`src/rtl/rp_harness_pkg.sv`:
```
// Shared command codes, error code and FSM state encoding for the
// byte-stream harness engine.
package rp_harness_pkg;

  localparam logic [7:0] CMD_READ    = 8'h68;  // 'h'
  localparam logic [7:0] CMD_HALT    = 8'h69;  // 'i'
  localparam logic [7:0] CMD_RST_ON  = 8'h6A;  // 'j'
  localparam logic [7:0] CMD_RST_OFF = 8'h6B;  // 'k'
  localparam logic [7:0] CMD_STEP1   = 8'h6C;  // 'l'
  localparam logic [7:0] CMD_LOAD    = 8'h6D;  // 'm'
  localparam logic [7:0] CMD_STEPN   = 8'h70;  // 'p'
  localparam logic [7:0] ERR_CODE    = 8'hEE;

  typedef enum logic [2:0] {
    ST_IDLE,
    ST_LOAD,
    ST_CNT_LO,
    ST_CNT_HI,
    ST_STEP,
    ST_SEND,
    ST_HALT
  } state_t;

  function automatic int byte_count(input int width);
    return (width + 7) / 8;
  endfunction

endpackage

```
`src/rtl/rp_byte_serializer.sv`:
```
// Emits a loaded parallel word as an LSB-first byte stream over valid/ready;
// LEN bytes are sent and the byte on tx_data is held until it is taken.
module rp_byte_serializer #(
  parameter int NBYTES = 4,
  parameter int LW     = $clog2(NBYTES + 1)
) (
  input  logic                  clk,
  input  logic                  rst,
  input  logic                  load,
  input  logic [NBYTES*8-1:0]   load_data,
  input  logic [LW-1:0]         load_len,
  output logic [7:0]            tx_data,
  output logic                  tx_valid,
  input  logic                  tx_ready,
  output logic                  done
);

  logic [NBYTES*8-1:0] shreg;
  logic [NBYTES*8-1:0] shreg_nxt;
  logic [LW-1:0]       remaining;

  assign shreg_nxt = shreg >> 8;
  assign done      = tx_valid && tx_ready && (remaining == LW'(1));

  always_ff @(posedge clk or posedge rst) begin
    if (rst) begin
      shreg     <= '0;
      remaining <= '0;
      tx_valid  <= 1'b0;
      tx_data   <= 8'h00;
    end else if (load) begin
      shreg     <= load_data;
      remaining <= load_len;
      tx_valid  <= 1'b1;
      tx_data   <= load_data[7:0];
    end else if (tx_valid && tx_ready) begin
      if (remaining == LW'(1)) begin
        tx_valid <= 1'b0;
      end else begin
        shreg     <= shreg_nxt;
        tx_data   <= shreg_nxt[7:0];
        remaining <= remaining - LW'(1);
      end
    end
  end

endmodule

```
`src/rtl/rp_stream_harness.sv`:
```
// Byte-stream command engine: decodes host commands, loads the target input
// vector, steps the target through dut_ce and streams output snapshots back.
module rp_stream_harness
  import rp_harness_pkg::*;
#(
  parameter int IN_WIDTH  = 32,
  parameter int OUT_WIDTH = 32,
  parameter int STEP_W    = 16
) (
  input  logic                 clk,
  input  logic                 rst,
  input  logic [7:0]           rx_data,
  input  logic                 rx_valid,
  output logic                 rx_ready,
  output logic [7:0]           tx_data,
  output logic                 tx_valid,
  input  logic                 tx_ready,
  output logic [IN_WIDTH-1:0]  dut_in,
  input  logic [OUT_WIDTH-1:0] dut_out,
  output logic                 dut_rst,
  output logic                 dut_ce,
  output logic                 halted
);

  localparam int IN_BYTES  = byte_count(IN_WIDTH);
  localparam int OUT_BYTES = byte_count(OUT_WIDTH);
  localparam int BCW       = (IN_BYTES > 1) ? $clog2(IN_BYTES) : 1;
  localparam int LW        = $clog2(OUT_BYTES + 1);
  localparam logic [BCW-1:0] LAST_BYTE = BCW'(IN_BYTES - 1);
  localparam logic [LW-1:0]  SNAP_LEN  = LW'(OUT_BYTES);
  localparam logic [LW-1:0]  ERR_LEN   = LW'(1);

  state_t                state;
  state_t                state_nxt;
  logic [IN_BYTES*8-1:0] shadow;
  logic [IN_BYTES*8-1:0] shadow_nxt;
  logic [BCW-1:0]        byte_cnt;
  logic [7:0]            cnt_lo;
  logic [STEP_W-1:0]     step_cnt;
  logic [STEP_W-1:0]     cnt_n;
  logic                  err_q;
  logic                  rx_fire;
  logic                  ser_load;
  logic                  ser_err;
  logic                  ser_done;
  logic [OUT_BYTES*8-1:0] ser_data;
  logic [LW-1:0]         ser_len;

  assign rx_fire  = rx_valid && rx_ready;
  assign rx_ready = !rst && (state inside {ST_IDLE, ST_LOAD, ST_CNT_LO, ST_CNT_HI, ST_HALT});
  assign dut_ce   = (state == ST_STEP);
  assign halted   = (state == ST_HALT);

  // Step count is the little-endian pair truncated to STEP_W bits.
  generate
    if (STEP_W > 8) begin : g_cnt_wide
      assign cnt_n = {rx_data[STEP_W-9:0], cnt_lo};
    end else begin : g_cnt_narrow
      assign cnt_n = cnt_lo[STEP_W-1:0];
    end
  endgenerate

  always_comb begin
    shadow_nxt = shadow;
    shadow_nxt[{byte_cnt, 3'b000} +: 8] = rx_data;
  end

  // Snapshot is zero-padded; an error reply reuses the same path with one byte.
  always_comb begin
    ser_data = '0;
    if (ser_err) begin
      ser_data[7:0] = ERR_CODE;
    end else begin
      ser_data[OUT_WIDTH-1:0] = dut_out;
    end
    ser_len = ser_err ? ERR_LEN : SNAP_LEN;
  end

  always_comb begin
    state_nxt = state;
    ser_load  = 1'b0;
    ser_err   = 1'b0;
    case (state)
      ST_IDLE: begin
        if (rx_fire) begin
          case (rx_data)
            CMD_READ: begin
              ser_load  = 1'b1;
              state_nxt = ST_SEND;
            end
            CMD_HALT:    state_nxt = ST_HALT;
            CMD_RST_ON:  state_nxt = ST_IDLE;
            CMD_RST_OFF: state_nxt = ST_IDLE;
            CMD_STEP1:   state_nxt = ST_STEP;
            CMD_LOAD:    state_nxt = ST_LOAD;
            CMD_STEPN:   state_nxt = ST_CNT_LO;
            default: begin
              ser_load  = 1'b1;
              ser_err   = 1'b1;
              state_nxt = ST_SEND;
            end
          endcase
        end
      end
      ST_LOAD: begin
        if (rx_fire && (byte_cnt == LAST_BYTE)) state_nxt = ST_IDLE;
      end
      ST_CNT_LO: begin
        if (rx_fire) state_nxt = ST_CNT_HI;
      end
      ST_CNT_HI: begin
        if (rx_fire) state_nxt = (cnt_n == '0) ? ST_IDLE : ST_STEP;
      end
      ST_STEP: begin
        if (step_cnt == STEP_W'(1)) state_nxt = ST_IDLE;
      end
      ST_SEND: begin
        if (ser_done) state_nxt = err_q ? ST_HALT : ST_IDLE;
      end
      ST_HALT: state_nxt = ST_HALT;
      default: state_nxt = ST_IDLE;
    endcase
  end

  always_ff @(posedge clk or posedge rst) begin
    if (rst) begin
      state    <= ST_IDLE;
      shadow   <= '0;
      byte_cnt <= '0;
      cnt_lo   <= 8'h00;
      step_cnt <= '0;
      err_q    <= 1'b0;
      dut_in   <= '0;
      dut_rst  <= 1'b1;
    end else begin
      state <= state_nxt;
      if (ser_load) err_q <= ser_err;
      case (state)
        ST_IDLE: begin
          if (rx_fire) begin
            if (rx_data == CMD_RST_ON)  dut_rst  <= 1'b1;
            if (rx_data == CMD_RST_OFF) dut_rst  <= 1'b0;
            if (rx_data == CMD_STEP1)   step_cnt <= STEP_W'(1);
            if (rx_data == CMD_LOAD)    byte_cnt <= '0;
          end
        end
        // dut_in only ever takes a complete shadow word, never a partial one.
        ST_LOAD: begin
          if (rx_fire) begin
            shadow <= shadow_nxt;
            if (byte_cnt == LAST_BYTE) begin
              dut_in   <= shadow_nxt[IN_WIDTH-1:0];
              byte_cnt <= '0;
            end else begin
              byte_cnt <= byte_cnt + BCW'(1);
            end
          end
        end
        ST_CNT_LO: begin
          if (rx_fire) cnt_lo <= rx_data;
        end
        ST_CNT_HI: begin
          if (rx_fire) step_cnt <= cnt_n;
        end
        ST_STEP: step_cnt <= step_cnt - STEP_W'(1);
        default: ;
      endcase
    end
  end

  rp_byte_serializer #(
    .NBYTES (OUT_BYTES),
    .LW     (LW)
  ) u_ser (
    .clk       (clk),
    .rst       (rst),
    .load      (ser_load),
    .load_data (ser_data),
    .load_len  (ser_len),
    .tx_data   (tx_data),
    .tx_valid  (tx_valid),
    .tx_ready  (tx_ready),
    .done      (ser_done)
  );

endmodule

```
`config.mk`:
```
export PLATFORM = ihp-sg13g2
export DESIGN_NAME = rp_stream_harness
export DESIGN_NICKNAME = d
export VERILOG_FILES = /design/src/rtl/rp_harness_pkg.sv /design/src/rtl/rp_byte_serializer.sv /design/src/rtl/rp_stream_harness.sv
export SDC_FILE = /design/constraint.sdc
export NUM_CORES = 1
export LEC_CHECK = 0
export ABC_AREA = 1
export BUFFER_PORTS_ARGS = -buffer_cell sg13g2_buf_2
export CELL_PAD_IN_SITES_DETAIL_PLACEMENT = 0
export CELL_PAD_IN_SITES_GLOBAL_PLACEMENT = 1
export CORE_MARGIN = 20
export CORE_UTILIZATION = 30
export DETAILED_ROUTE_END_ITERATION = 10
export PLACE_DENSITY_LB_ADDON = 0.1
export RECOVER_POWER = 25
export SYNTH_ARGS = -nofsm -noshare
export SYNTH_HDL_FRONTEND = slang
export SYNTH_SLANG_ARGS = --single-unit
```
`constraint.sdc`:
```
create_clock -name clk -period 4.15 [get_ports clk]
set_clock_uncertainty 0.1 [all_clocks]
set_input_delay 0.2075 -clock clk [delete_from_list [all_inputs] [get_ports clk]]
set_output_delay 0.2075 -clock clk [all_outputs]
set_load 0.02 [all_outputs]
```
# Word-level counts from Yosys, hierarchy flattened
# Index checks and enable logic that the tools add are counted.
dict set report totals {
  input_bits 44
  ff_bits 139
  word_cells 113
  output_inout_bits 45
}
dict set report classes {
  n_reduce_logical 26
  n_addsub 4
  n_shift 2
  mux 43
  eq_ne 26
}
# op count
set ops {}
lappend ops {{32-bit two-way mux} 3}
lappend ops {{8-bit by 7-bit == test with 1-bit output, second input constant} 7}
lappend ops {{16-bit two-way mux} 3}
lappend ops {{16-bit one-hot mux with 3 select lines} 1}
lappend ops {{3-bit two-way mux} 12}
lappend ops {{32-bit bitwise mux} 1}
lappend ops {{8-bit two-way mux} 4}
lappend ops {{8-bit by 7-bit variable shift with 32-bit output, first input constant} 1}
lappend ops {{8-bit by 7-bit variable part select with 32-bit output} 1}
lappend ops {{24-bit two-way mux} 1}
lappend ops {{3-bit one-hot mux with 7 select lines} 1}
lappend ops {{16-bit by 1-bit == test with 1-bit output, second input constant} 1}
lappend ops {{16-bit zero test} 1}
lappend ops {{16-bit by 1-bit subtractor with 16-bit output, second input constant} 1}
lappend ops {{3-bit one-hot mux with 5 select lines} 1}
lappend ops {{2-bit inequality test, second input constant} 6}
lappend ops {{1-bit two-way mux} 11}
lappend ops {{3-bit == test, second input constant} 3}
lappend ops {{2-bit two-way mux} 4}
lappend ops {{2-bit by 1-bit inequality test with 1-bit output, second input constant} 4}
lappend ops {{2-bit AND reduction} 4}
lappend ops {{4-bit AND reduction} 2}
lappend ops {{2-bit nonzero test} 4}
lappend ops {{5-bit negator with 7-bit output} 1}
lappend ops {{16 further kinds} 23}

# Depth between registers and ports, before layout
# Gate-level depths: netlist of the first run.
dict set report logic_depth {
  word_depth 8
  ltp_mapped 14
  ltp_nobuf 11
}

# Hierarchy
# From an unflattened synthesis of the first run, not the netlist that was laid out.
dict set report hier_totals {
  cells_unflattened 710
  hier_area_um2 11739.7
}
# module area_per_inst_um2 seq_area_each_um2 n_inst cells_per_inst
set by_module_without_submodules {}
lappend by_module_without_submodules {rp_stream_harness 8338.5 4262.0 1 503}
lappend by_module_without_submodules {rp_byte_serializer 3401.1 1763.6 1 207}

# Least setup slack after synthesis of the first run
# No wires, ideal clock.
dict set report synth_timing {
  kind {input port to flip-flop}
  startpoint {input rst}
  endpoint {register state[0]}
  path_slack_ps 1145
  required_time_ps 3931
  path_stages 7
  n_path_buf 0
  arrival_time_ps 2786
  cell_sequence {inv_1 -> a21o_1 -> nand3_1 -> nor2_1 -> nand2_1 -> a21oi_1 -> nor2_1}
}
dict set report synth_between {
  elab_chain_len 6
  word_cells_on_any_way 9
}
# element line
set synth_lines {}
lappend synth_lines {{from (decl)} rp_stream_harness.sv:11} ;# input logic rst,
lappend synth_lines {{1-bit zero test (no source line) (*)} --}
lappend synth_lines {{1-bit logical AND (*)} rp_stream_harness.sv:50} ;# assign rx_ready = !rst && (state inside {ST_IDLE, ST_LOAD, ST_CNT_LO, ST_CNT_HI, ST_HALT});
lappend synth_lines {{1-bit logical AND (*)} rp_stream_harness.sv:49} ;# assign rx_fire = rx_valid && rx_ready;
lappend synth_lines {{1-bit logical AND} rp_stream_harness.sv:106} ;# if (rx_fire && (byte_cnt == LAST_BYTE)) state_nxt = ST_IDLE;
lappend synth_lines {{2-bit by 1-bit inequality test with 1-bit output (no source line)} --}
lappend synth_lines {{6-bit AND reduction (no source line) (*)} --}
lappend synth_lines {{to (signal assigned)} rp_stream_harness.sv:136} ;# state <= state_nxt;
lappend synth_lines {{to (decl)} rp_stream_harness.sv:33} ;# state_t state;
# Mark *: on every way between the ends. The rest lies on a longest branch, timed or not.
# A chain may end at the register's enable or synchronous reset.

# Worst setup path after layout of the first run
dict set report layout_timing {
  startpoint {register state[0]}
  endpoint {register shadow[20]}
}
dict set report layout_between {
  elab_chain_len 5
  word_cells_on_any_way 9
}
# element line
set layout_lines {}
lappend layout_lines {{3-bit by 1-bit == test with 1-bit output, or another cell as far along} {rp_stream_harness.sv:50, rp_stream_harness.sv:138}}
lappend layout_lines {{5-bit nonzero test} rp_stream_harness.sv:50}
lappend layout_lines {{1-bit logical AND} rp_stream_harness.sv:50}
lappend layout_lines {{1-bit logical AND} rp_stream_harness.sv:49}
lappend layout_lines {{2-bit AND reduction (no source line) (*)} --}
lappend layout_lines {{to (signal assigned)} rp_stream_harness.sv:150} ;# shadow <= shadow_nxt;
lappend layout_lines {{to (decl)} rp_stream_harness.sv:35} ;# logic [IN_BYTES*8-1:0] shadow;
# Marked as above.

==> summary by stage, run 1 <==
Die
For this configuration, the core starts out at a cell density of about 31%. The area of the die is around 57,000 sq um. The chip width is about 240 um. The well tap count is 0. After floorplanning, the core was sized to cover about 39,000 sq um. The floorplan step set the die height to 239 um. 89 I/O pins were placed. The floorplan row count is 52.

Cells and area
The fraction of the core area covered by cells at the end of the flow is between 30% and 40%. Cells with a size suffix above 1 make up 20.9% of the layout. The synthesis-to-layout area growth is 21.2%.

The number of fill cells is approximately 2,500. Leaving out fill and tap cells, the most frequent cell in the layout is sg13g2_nand2_1. The top cell types in the final layout, fill and taps aside, are 138 x sg13g2_nand2_1, 123 x sg13g2_dfrbpq_1, 97 x sg13g2_o21ai_1, 87 x sg13g2_buf_2, 72 x sg13g2_inv_1. The number of antenna diodes in the final layout is 0. The combined flip-flop and latch cell area is around 6000 sq um. The net count reported at finish is about 960.

The area taken by multi-input logic gates is 4600 sq um.

Min path
The worst hold path belongs to the class in -> reg.

Timing
The maximum frequency from static timing analysis is approximately 0.52 GHz. After routing, the total negative slack on setup checks comes to 0 ps. The total count of max-transition violations in the final report is 0.

The number of endpoints with negative hold slack in the final report is 0. The final-report setup violation count is 0. The number of max-fanout violations in the final report was 1.

The post-layout minimum cycle time is 1920 ps. The worst relative slew slack is a little under nine tenths. On the final layout, the worst hold slack is ~17 ps. For the pin with the worst max-slew slack, the measured transition is ~360 ps. Setup repair after global routing left no endpoint under its margin. In the finished design, the share of the clock period the worst path needs comes to a little under half.

CTS
The number of clock buffers added by TritonCTS is 49. The maximum buffer depth of the clock tree is 3. CTS placed an instance of sg13g2_buf_8 at the clock tree root. The number of levels in the clock H-tree is 5. TritonCTS built the clock tree. The number of clock sinks is 123.

After clock tree synthesis, the flow added hold-fix buffers numbering 33. Post-CTS timing repair inserted 0 buffers for setup. After clock tree synthesis, the clock-pin slew on the worst setup and hold paths is 20 ps.

The number of gates resized after CTS was 0. The clock latency reported for the late side of the worst-skew pair is around 370 ps.

GRT
In the global route stage, Metal3 resource usage came out at between 10% and 20%. The initial antenna violation count is 0. Entering global routing, the biggest net connects 17 pins. The wire length of the first global-routing pass is approximately 40 mm. The global routing stage identified its most utilized layer as Metal2. The global-route track usage on Metal4 is 0%. The number of global-route vias before repair is just under 6,000. The routing usage on Metal2 is 13.9%. In the global route stage, overall resource usage came out at under 10%. The remaining global-route overflow is 0.

Synth
Sequential cells were found to cover between 50% and 60% of the synthesized design area. sg13g2_dfrbpq_1 takes more of the synthesized area than any other cell. The number of standard cells after synthesis is around 730. The most frequently used flop master after synthesis is sg13g2_dfrbpq_1.

Sorting the synthesized cells by area gives the leading types as sg13g2_dfrbpq_1 51%, sg13g2_nand2_1 8.4%, sg13g2_o21ai_1 7.4%, sg13g2_mux2_1 6.1%, sg13g2_nor2_1 3.5%. After synthesis, the mean cell area works out to roughly 16 sq um. The total of warnings raised by yosys is 1. The count of state elements after synthesis is about 120. The number of nets produced by synthesis is between 700 and 800. The mapped netlist covers ~12,000 sq um.

The top cell type's share of synthesized area is roughly half. The netlist uses 30 different library cells.

Detailed routing
In this run, the number of DRC markers left after iteration 0 of detailed routing was about 180. For this block, the routed nets add up to around 26 mm of wire. The number of nets still failing antenna checks after routing is 0. Dividing the detail-routed via count by the number of cells gives a little under 6. Dividing the detail-routed wire length by the instance count gives about 28 um. The pre-antenna-repair detailed-routing pass consisted of 4 iterations. The total number of vias is about 5,300. After detailed routing, the number of remaining DRC violations is 0.

Power
The internal power of the cells totals 0.00384 W. The analysis attributes to cell leakage a power of 1620 nW. The switching component of the power is 0.00138 W. Summing internal, switching and leakage power gives ~0.0052 W. Sequential cells burn between 40% and 50% of the power.

The switching fraction of total power is between 20% and 30%. The worst vdd rail ir drop is 4.38 mV. The power per standard cell area is between 300 and 400 nW/um^2.

The combinational group share of total power is 23.6%. The part of the total power dissipated in the clock network is between 30% and 40%.

Job
Max-cap violations in this run came to 0.

Run status
The flow ran to the end, but the final reports show violations. The checks that failed: fanout limit.

Placed design
Detailed placement ended at an HPWL of between 15 and 20 mm. The number of I/O port buffers is 88. The routability congestion estimate from global placement is 0.533.

Worst setup path
The setup path with the least slack is of type reg -> reg. STA classifies the critical path startpoint as a register. The top fanout value on the critical path is 8. Data arrives at the worst endpoint at between 2000 and 2500 ps. For flop-to-flop paths, the worst setup slack is 2230 ps. STA classifies the critical path endpoint as a register.

The required time of the critical path is between 4000 and 5000 ps.
-- routing by layer --
| layer | routed length [um] | up-vias |
|---|---|---|
| Metal5 | 0 | - |
| Metal2 | 13300 | 2433 |
| Metal3 | 12300 | 44 |
| Metal1 | - | 2860 |
| Metal4 | 130 | 0 |
-- stage by stage --
stage	setup slack, ps	cell area, sq um	instances
final	2230	14400	917
after global routing	2100	14400	917
after floorplan	1150	11900	725
after global placement	2280	12400	830
after detailed placement	2210	12400	830
after CTS	2230	14400	917
-- worst max-delay path, stage by stage, from the launching register on --
cell             delay [ps]
sg13g2_dfrbpq_1         240
sg13g2_inv_8             40
sg13g2_nand2_2           70
sg13g2_a21oi_2           90
sg13g2_nand2_2          110
sg13g2_nor2b_2          100
sg13g2_buf_1            190
sg13g2_buf_1            180
sg13g2_buf_1            210
sg13g2_buf_1            270
sg13g2_mux2_1           220
-- synthesized netlist by cell type (4+ instances only) --
| library cell | count |
|---|---|
| sg13g2_a21oi_1 | 23 |
| sg13g2_a22oi_1 | 7 |
| sg13g2_nor2_1 | 58 |
| sg13g2_inv_2 | 5 |
| sg13g2_nor2_2 | 13 |
| sg13g2_nand2_2 | 11 |
| sg13g2_inv_4 | 4 |
| sg13g2_nand2b_1 | 6 |
| sg13g2_a21oi_2 | 14 |
| sg13g2_buf_1 | 16 |
| sg13g2_nand4_1 | 27 |
| sg13g2_nand3_1 | 15 |
| sg13g2_o21ai_1 | 97 |
| sg13g2_xnor2_1 | 8 |
| sg13g2_nor3_1 | 8 |
| sg13g2_inv_1 | 67 |
| sg13g2_dfrbpq_1 | 123 |
| sg13g2_nand2_1 | 138 |
| sg13g2_buf_8 | 12 |
| sg13g2_buf_2 | 12 |
| sg13g2_buf_16 | 6 |
| sg13g2_mux2_1 | 40 |
-- area by class of cell --
| class | count | share of cell area (%) |
|---|---|---|
| flip-flops and latches | 123 | 41.7 |
| multi-input cells | 476 | 31.9 |
| repair buffers | 186 | 12.5 |
| clock buffers | 49 | 10.4 |
| inverters | 78 | 3.33 |
| clock inverters | 5 | 0.188 |
-- path summary, 6_finish.rpt --
path                                               from                      endpoint  cells after the start
min reg2reg                u_ser.tx_data[2]$_DFFE_PP0P_  u_ser.tx_data[2]$_DFFE_PP0P_                      2
max                                state[0]$_DFFE_PP0P_        shadow[20]$_DFFE_PP0P_                     10
min                                          rx_data[2]        dut_in[26]$_DFFE_PP0P_                      3
max in group asynchronous                           rst        dut_in[17]$_DFFE_PP0P_                      5
max reg2reg                        state[0]$_DFFE_PP0P_        shadow[20]$_DFFE_PP0P_                     10
min in group asynchronous                           rst          state[1]$_DFFE_PP0P_                      2
-- logic make-up after synthesis --
logic type	count (synthesis)	share of synthesized area (%)
AND/OR/NAND/NOR	284	19.7
flip-flops	123	50.6
AO/OA/AOI/OAI	143	11.7
XOR/XNOR	9	1.10
multiplexers	40	6.09
buffers and inverters	126	10.8
-- sequential cells by signal (all words and copies together), names as in the netlist, 2 cells and up --
| name | flops |
|---|---|
| dut_in | 32 |
| u_ser.shreg | 25 |
| shadow | 24 |
| step_cnt | 16 |
| cnt_lo | 8 |
| u_ser.tx_data | 7 |
| state | 3 |
| u_ser.remaining | 3 |
| byte_cnt | 2 |
-- power by group through the flow --
| stage | Combinational, W | Clock, W | Sequential, W |
|---|---|---|---|
| after floorplan | 0.000916 | 0 | 0.00240 |
| after global placement | 0.00122 | 0 | 0.00239 |
| after detailed placement | 0.00122 | 0 | 0.00240 |
| after CTS | 0.00125 | 0.00163 | 0.00239 |
| after global routing | 0.00140 | 0.00169 | 0.00242 |
| final | 0.00123 | 0.00161 | 0.00238 |
Note: power is estimated with default switching activity, not from simulation.
==> run 2: changes to the inputs <==
ABC_AREA = 0   (was 1)
clock period = 2 ns   (was 4.15 ns; I/O delays follow)
==> run 2 against run 1 <==
  * The flow still finishes with violations (fanout limit)
  * Die area down 7.8%
  * Via count down 14%
  * Sequential share of layout area up 2.5 points
  * Clock power up 110%
  * Core utilization up 1.8 points
  * Largest power group unchanged
  * Clock-buffer cell count unchanged
  * Highest routed layer unchanged
  * Power up 83%
  * First-iteration DRC count down 9.9%
  * Register-to-register slack worse by 1800 ps
  * Sequential cell count unchanged
  * Hold slack better by 24 ps
  * Sequential power up 93%
==> summary by stage, run 2 <==
Min path
The class of the most critical hold timing path is in -> reg.

GRT
The initial antenna violation count was 0. Entering global routing, the biggest net connects 17 pins. The total routing usage reported by global routing is roughly 5.9%. The remaining global-route overflow is 0. The number of global-route vias before repair is 5,065.

The first global-routing pass estimated between 30 and 40 mm of wire.

Synth
The total of warnings raised by yosys is 1. After synthesis, the largest area contributor takes up approximately 56% of total cell area. The count of distinct cell types in the synthesized netlist is 33. By instance count, the leading cell after synthesis is sg13g2_dfrbpq_1.

The cell count after synthesis came out at 562. The number of nets handed over by synthesis was 606. The synthesized cell area is ~11,000 sq um.

The synthesized area per cell is between 15 and 20 sq um. The most frequently used flop master after synthesis is sg13g2_dfrbpq_1. The synthesized design spends more area on one cell type than any other, namely sg13g2_dfrbpq_1. Sorting the synthesized cells by how often they occur yields 123 x sg13g2_dfrbpq_1, 65 x sg13g2_mux2_1, 55 x sg13g2_o21ai_1, 41 x sg13g2_inv_1, 37 x sg13g2_a22oi_1.

In the post-synthesis netlist, the biggest area contributors are sg13g2_dfrbpq_1 56%, sg13g2_mux2_1 11%, sg13g2_o21ai_1 4.6%, sg13g2_a22oi_1 3.7%, sg13g2_a21o_1 2.7%. The register area share after synthesis is 55.8%. The count of state elements after synthesis is 123.

Cells and area
At the end of the flow, the number of nets in the layout was between 800 and 900. The register with the most flip-flops in the final layout is dut_in. In the layout the commonest cells are 123 x sg13g2_dfrbpq_1, 107 x sg13g2_buf_1, 65 x sg13g2_mux2_1, 55 x sg13g2_o21ai_1, 52 x sg13g2_buf_2.

Compared with the post-synthesis result, the final layout area differs by 26.2%. The library cell used most frequently in the layout, excluding fill and tap cells, is sg13g2_dfrbpq_1. The largest registers in the layout are dut_in: 32 flops, u_ser.shreg: 25 flops, shadow: 24 flops. The post-route non-filler standard cell count is between 700 and 800. The flip-flop count of the largest register after layout is 32. The total non-filler cell area in the finished layout is roughly 14,000 sq um. The number of antenna diodes in the final layout is 0.

At the end of the flow the core is filled with cells to slightly below 40%. The post-route netlist has between 10 and 15% of its cells at a drive strength greater than 1.

Die
The area of the die is between 50,000 and 60,000 sq um. The floorplan row count is 49. The core region is around 35,000 sq um.

The starting density of the core is 30.8%. 89 I/O pins were placed. The vertical extent of the die is 230 um. During tapcell insertion the tool placed 0 well taps. The chip width is approximately 230 um.

Timing
The number of endpoints with negative hold slack in the final report is 0. The total count of max-transition violations in the final report is 0. In the final timing run, aggregate negative setup slack is 0 ps. Measured against its own limit, the worst slew margin works out to between 80 and 90%. The maximum frequency from static timing analysis is about 0.58 GHz. The worst path needs approximately 1700 ps of the cycle, external delays included. At the pin with the least slew margin, the transition time is 344 ps.

In the finished design, the share of the clock period the worst path needs comes to approximately 87%. Setup violations remaining at the end of the flow were counted as 0. The number of max-fanout violations in the final report was 1.

Setup repair after global routing left no endpoint under its margin.

CTS
The clock drives ~120 sinks. In this run, post-CTS repair resized a total of 0 instances. Clock-pin slew was measured on the worst setup and hold paths at roughly 20 ps. The clock passes through at most 3 buffers.

CTS built an H-tree with a depth of 5. The later pin in the worst-skew pair is clocked with a latency of 370 ps. TritonCTS built the clock tree. Buffers inserted during clock tree synthesis total between 40 and 50.

The root buffer cell is sg13g2_buf_8.

Placed design
In this run, placement finished with an instance count of ~670. The congestion estimate from routability-driven global placement came to roughly 0.5. Summing all placed instances gives a cell area of between 10,000 and 15,000 sq um. The count of buffers added on input and output ports is between 80 and 90. The sum of net half-perimeters after detailed placement is 17.3 mm.

Detailed routing
The detailed-routing iteration count for the pre-antenna-repair pass is 4. Summing over every cut layer, the via total after detailed routing is between 4,000 and 5,000. For this run, design rule violations remaining after detail routing come to 0. The routed wire length per instance is 30.0 um.

After the first detailed-routing iteration, the DRC count stood at approximately 160. Once detail routing completed, the nets flagged for antenna violations numbered 0. Dividing the detail-routed via count by the number of cells gives around 6.0. The final wirelength is roughly 23 mm.

Power
The worst-case IR drop observed on VDD is between 10 and 15 mV. The leakage power of the design is approximately 1400 nW. The part of the total power dissipated in the clock network is a little over a third. The internal power component is about 0.0074 W. The total power is between 0.009 and 0.01 W. Combinational cells account for between 10% and 20% of the total power. The power per standard cell area is approximately 700 nW/um^2. The switching fraction of total power is between 20 and 25%. Per report_power, the sequential group accounts for a little under half of the total. The switching component of the power is about 0.0022 W.

Worst setup path
The type of element launching the critical path is an input port. The required time of the critical path is between 2000 and 2500 ps. The top fanout value on the critical path is 8.

STA puts the critical path data arrival time at 1880 ps. The type of the setup path with the least slack is in -> reg. The worst setup path is captured at a register.

Run status
The checks that failed: fanout limit. The run finished, with violations left.

Job
The max-capacitance violation count is 0.
run 2: worst max-delay path: stages:
cell,delay [ps]
sg13g2_dlygate4sd3_1,360
sg13g2_buf_2,150
sg13g2_nand3b_1,330
sg13g2_nor3_2,180
sg13g2_a221oi_1,200
sg13g2_buf_1,170
sg13g2_buf_1,160
sg13g2_a21o_1,140
sg13g2_a22oi_1,80
run 2: cell families after synthesis:
family | synth area share [%]
compound gates | 13.2
xor+xnor | 0.269
buf+inv | 8.04
flops | 55.8
mux | 10.9
simple gates | 11.8
run 2: layout make-up:
| cell class | count | area, sq um |
|---|---|---|
| clock buffers | 49 | 1500 |
| clock inverters | 5 | 27.2 |
| fillers | 2223 | 21500 |
| inverters | 42 | 230 |
| multi-input cells | 345 | 3910 |
| flip-flops and latches | 123 | 6030 |
| repair buffers | 201 | 1930 |
run 2: what timing repair did:
action,4_1_cts,5_1_grt
endpoints found under the setup margin,0,0
endpoints found under the hold margin,63,0
hold buffers,42,0
setup buffers,0,0
run 2: stage by stage:
step / worst slack, ps / hold WS, ps
after global routing: 137 / 84.1
after floorplan: 513 / 95.6
final: 268 / 41.8
after CTS: 244 / 27.8
after detailed placement: 270 / 162
after global placement: 329 / 162
run 2: worst paths after layout:
kind	from	end	slack, ps	cells after the start
worst min register to register	step_cnt[15]$_DFFE_PP0P_	step_cnt[15]$_DFFE_PP0P_	190	2
max in group asynchronous	rst	shadow[15]$_DFFE_PP0P_	660	6
worst max register to register	state[1]$_DFFE_PP0P_	u_ser.shreg[17]$_DFFE_PP0P_	430	7
worst min-delay path	rx_valid	state[0]$_DFFE_PP0P_	40	5
min in group asynchronous	rst	err_q$_DFFE_PP0P_	440	3
worst max-delay path	rx_data[6]	u_ser.shreg[17]$_DFFE_PP0P_	270	9
run 2: per-layer routing:
| layer | up-vias | part of all wire [%] | routed length, um | global-route usage (%) |
|---|---|---|---|---|
| Metal1 | 2460 | - | - | - |
| Metal2 | 2089 | 52 | 12000 | 13.8 |
| Metal3 | 32 | 47 | 10900 | 10.3 |
| Metal4 | 0 | 0.40 | 93 | 0 |
| Metal5 | - | 0 | 0 | 0 |
run 2: power groups by stage:
stage | Combinational (W) | Sequential [W] | Clock, W
2_1_floorplan | 0.00131 | 0.00451 | 0
3_3_place_gp | 0.00163 | 0.00462 | 0
3_5_place_dp | 0.00163 | 0.00463 | 0
4_1_cts | 0.00169 | 0.00460 | 0.00337
5_1_grt | 0.00187 | 0.00465 | 0.00351
6_report | 0.00166 | 0.00459 | 0.00332
==> run 3: changes to the inputs <==
CELL_PAD_IN_SITES_DETAIL_PLACEMENT = 1   (was 0)
CELL_PAD_IN_SITES_GLOBAL_PLACEMENT = 2   (was 1)
==> run 3 against run 2 <==
  * Setup slack worse by 36 ps
  * The flow still finishes with violations (fanout limit)
  * Combinational power about the same
  * Critical endpoint is now u_ser.shreg[9]$_DFFE_PP0P_
  * Hold slack worse by 13 ps
  * First-iteration DRC count down 27%
  * Critical path depth unchanged
  * Sequential share of layout area about the same
  * Global-route usage up 0.41 points
  * Clock power about the same
  * Final cell count down 0.78%
  * Maximum frequency down 2.0%
==> summary by stage, run 3 (synthesized netlist as in run 2, its figures left out) <==
Run status
The run finished, with violations left. The final reports fail on fanout limit.

CTS
The H-tree generated during clock tree synthesis spans 5 levels. TritonCTS built the clock tree. The clock latency reported for the late side of the worst-skew pair is between 300 and 400 ps. After clock tree synthesis, the clock-pin slew on the worst setup and hold paths is 20 ps.

The root buffer cell is sg13g2_buf_8. The buffers inserted during post-CTS setup optimization is 0. The number of clock sinks is 123. Counting the buffers created by CTS gives around 50. The maximum buffer depth of the clock tree is 3.

Worst setup path
The worst setup path is launched from an input port. The capturing element type of the critical path is a register. Data on the critical path arrives at its endpoint at roughly 1900 ps. The type of the setup path with the least slack is in -> reg. Measured in cells, the most critical reg-to-reg path has a length of 6. In this run the register-to-register setup slack is approximately 320 ps. Data on the critical path is required at its endpoint by 2130 ps.

The startpoint identified for the worst register-to-register timing path is state[2]$_DFFE_PP0P_. The top fanout value on the critical path is 8. The capturing point of the worst reg2reg path is step_cnt[6]$_DFFE_PP0P_. The start point of the critical path is rx_data[6].

Placed design
After legalization and detailed placement, the total HPWL measured around 18 mm. The post-place setup slack is between 200 and 250 ps. Port buffering added 88 buffers. The congestion estimate from routability-driven global placement came to roughly 0.52.

Including well taps, the total number of placed cells is between 600 and 700. The placed instances occupy a cell area of 11,500 sq um.

Power
For this design the ratio of total power to cell area is slightly above 700 nW/um^2. The total power is about 0.0096 W. Of the total power, the share spent switching nets is around 23%.

The combinational group share of total power is 17.6%. In this run, flip-flops and latches consume about 48% of the power. The clock network accounts for 34.7% of the total power. Internal power comes to 0.00741 W.

The worst-case IR drop observed on VDD is between 6 and 7 mV. The analysis attributes to net switching a power of about 0.0022 W. The leakage power of the design is approximately 1400 nW.

Timing
After layout, the minimum clock period comes to 1770 ps. The number of max-fanout violations in the final report came to 1. Dividing the final minimum period by the clock period gives approximately nine tenths. Setup violations remaining at the end of the flow were counted as 0. The worst relative slew slack is 80.5%.

The total negative slack is 0 ps. The total count of max-transition violations in the final report was 0. For the pin with the worst max-slew slack, the measured transition is approximately 500 ps. Setup repair after global routing left no endpoint under its margin. The maximum frequency from static timing analysis is between 0.5 and 0.6 GHz. The number of endpoints with negative hold slack in the final report is 0. The final worst slack is 232 ps.

Cells and area
The register with the most flip-flops in the layout has 32 of them. Once layout is done, the placed cells without fillers occupy 13,600 sq um. The combined flip-flop and latch cell area is about 6000 sq um.

Cells with a size suffix above 1 make up roughly 16% of the layout. After filler insertion, the fill cell instance count of the layout stands at around 2,400. In the final layout, the registers with the most flip-flops are dut_in: 32 flops, u_ser.shreg: 25 flops, shadow: 24 flops. The area taken by multi-input logic gates is approximately 3900 sq um. Relative to the synthesized area, the layout overhead comes to 26.0%.

After the flow finishes, the layout carries non-filler instances totaling roughly 760. The library cells used most frequently in the layout, excluding fill and tap cells, are 123 x sg13g2_dfrbpq_1, 89 x sg13g2_buf_1, 65 x sg13g2_mux2_1, 64 x sg13g2_buf_2, 55 x sg13g2_o21ai_1. The register with the highest flop count is dut_in.

The commonest non-fill, non-tap cell in the layout is sg13g2_dfrbpq_1. The net count reported at finish is 800. The repair_antennas step left the layout with diodes totalling 0.

GRT
The total routing usage reported by global routing is under 10%. The maximum number of pins on one net before global-route repair is 17. The number of global-route vias before repair is between 5,000 and 6,000. The initial antenna violation count is 0.

The first global-routing pass estimated between 30 and 40 mm of wire. Global routing finished with a remaining overflow of 0.

Detailed routing
The length of routed wiring on Metal2 is ~14 mm. After detailed routing, the number of remaining DRC violations is 0. The final wirelength is 24.7 mm.

The detailed-routing iteration count for the pre-antenna-repair pass is 4. Dividing the detail-routed wire length by the instance count gives ~33 um. In this run, the number of DRC markers left after iteration 0 of detailed routing was 119.

The sum of Metal4 wire segment lengths after detailed routing is ~60 um. The number of nets still failing antenna checks after routing is 0. The routed wire length on Metal3 is about 11 mm. The total number of vias is between 4,000 and 5,000.

The ratio of routed vias to standard cells is roughly 6.2.

Die
The starting density of the core is a little over 30%. The area of the die is 52,800 sq um. The well tap count is 0. Pin placement for this block handled between 80 and 90 I/O pins. The floorplan core area is 35,100 sq um. The die is 230 um wide.

The floorplan row count is 49. The vertical extent of the die is between 200 and 250 um.

Min path
The class of the most critical hold timing path is in -> reg. The endpoint with the worst hold slack is state[2]$_DFFE_PP0P_. Counting instances, the worst hold path has a depth of 4. The launch instance of the worst min-delay path is rx_data[1].

Job
Max-cap violations in this run came to 0.
==> run 3: power by group through the flow <==
stage | Clock [W] | Sequential (W) | Combinational [W]
2_1_floorplan | 0 | 0.00451 | 0.00131
5_1_grt | 0.00354 | 0.00466 | 0.00190
3_3_place_gp | 0 | 0.00462 | 0.00164
6_report | 0.00334 | 0.00459 | 0.00169
3_5_place_dp | 0 | 0.00463 | 0.00166
4_1_cts | 0.00339 | 0.00460 | 0.00172
==> run 3: cell type report <==
class / instances / area share (%)
Clock buffer: 49 / 11.0
Clock inverter: 5 / 0.200
Inverter: 42 / 1.69
Multi-Input combinational cell: 345 / 28.7
Sequential cell: 123 / 44.3
Timing Repair Buffer: 195 / 14.1
==> run 3: through the flow <==
stage / utilization [%] / hold WS (ps)
2_1_floorplan: - / 95.6
3_3_place_gp: 32.7 / 164
3_5_place_dp: 32.7 / 166
4_1_cts: 38.9 / 9.65
5_1_grt: 38.8 / 26.6
6_report: 38.8 / 28.8
==> run 3: what timing repair did <==
item	4_1_cts	5_1_grt
gates resized for setup	0	0
setup endpoints to repair	0	0
hold buffers	41	0
endpoints found under the hold margin	62	0
==> run 3: metal layers <==
| metal | vias up | global-route usage [%] | part of all wire [%] |
|---|---|---|---|
| Metal1 | 2453 | - | - |
| Metal2 | 2229 | 15.8 | 56 |
| Metal3 | 10 | 10.1 | 44 |
| Metal4 | 0 | 0 | 0.24 |
| Metal5 | - | 0 | 0 |
==> run 3: worst max-delay path by stage <==
| stage | end | slack [ps] | cells past startpoint |
|---|---|---|---|
| 6_report | u_ser.shreg[9]$_DFFE_PP0P_ | 230 | 9 |
| 5_1_grt | u_ser.shreg[9]$_DFFE_PP0P_ | 80 | 9 |
| 4_1_cts | u_ser.shreg[9]$_DFFE_PP0P_ | 230 | 9 |
| 3_5_place_dp | u_ser.shreg[9]$_DFFE_PP0P_ | 250 | 8 |
| 3_3_place_gp | u_ser.shreg[23]$_DFFE_PP0P_ | 320 | 8 |
| 2_1_floorplan | byte_cnt[0]$_DFFE_PP0P_ | 510 | 1 |
==> run 3: critical path, cell delays in order <==
cell and delay, ps:
sg13g2_dlygate4sd3_1 350, sg13g2_buf_2 160, sg13g2_nand3b_1 320, sg13g2_nor2_1 210, sg13g2_a221oi_1 110, sg13g2_buf_2 120, sg13g2_nor2_1 170, sg13g2_buf_1 230
sg13g2_a22oi_1 120
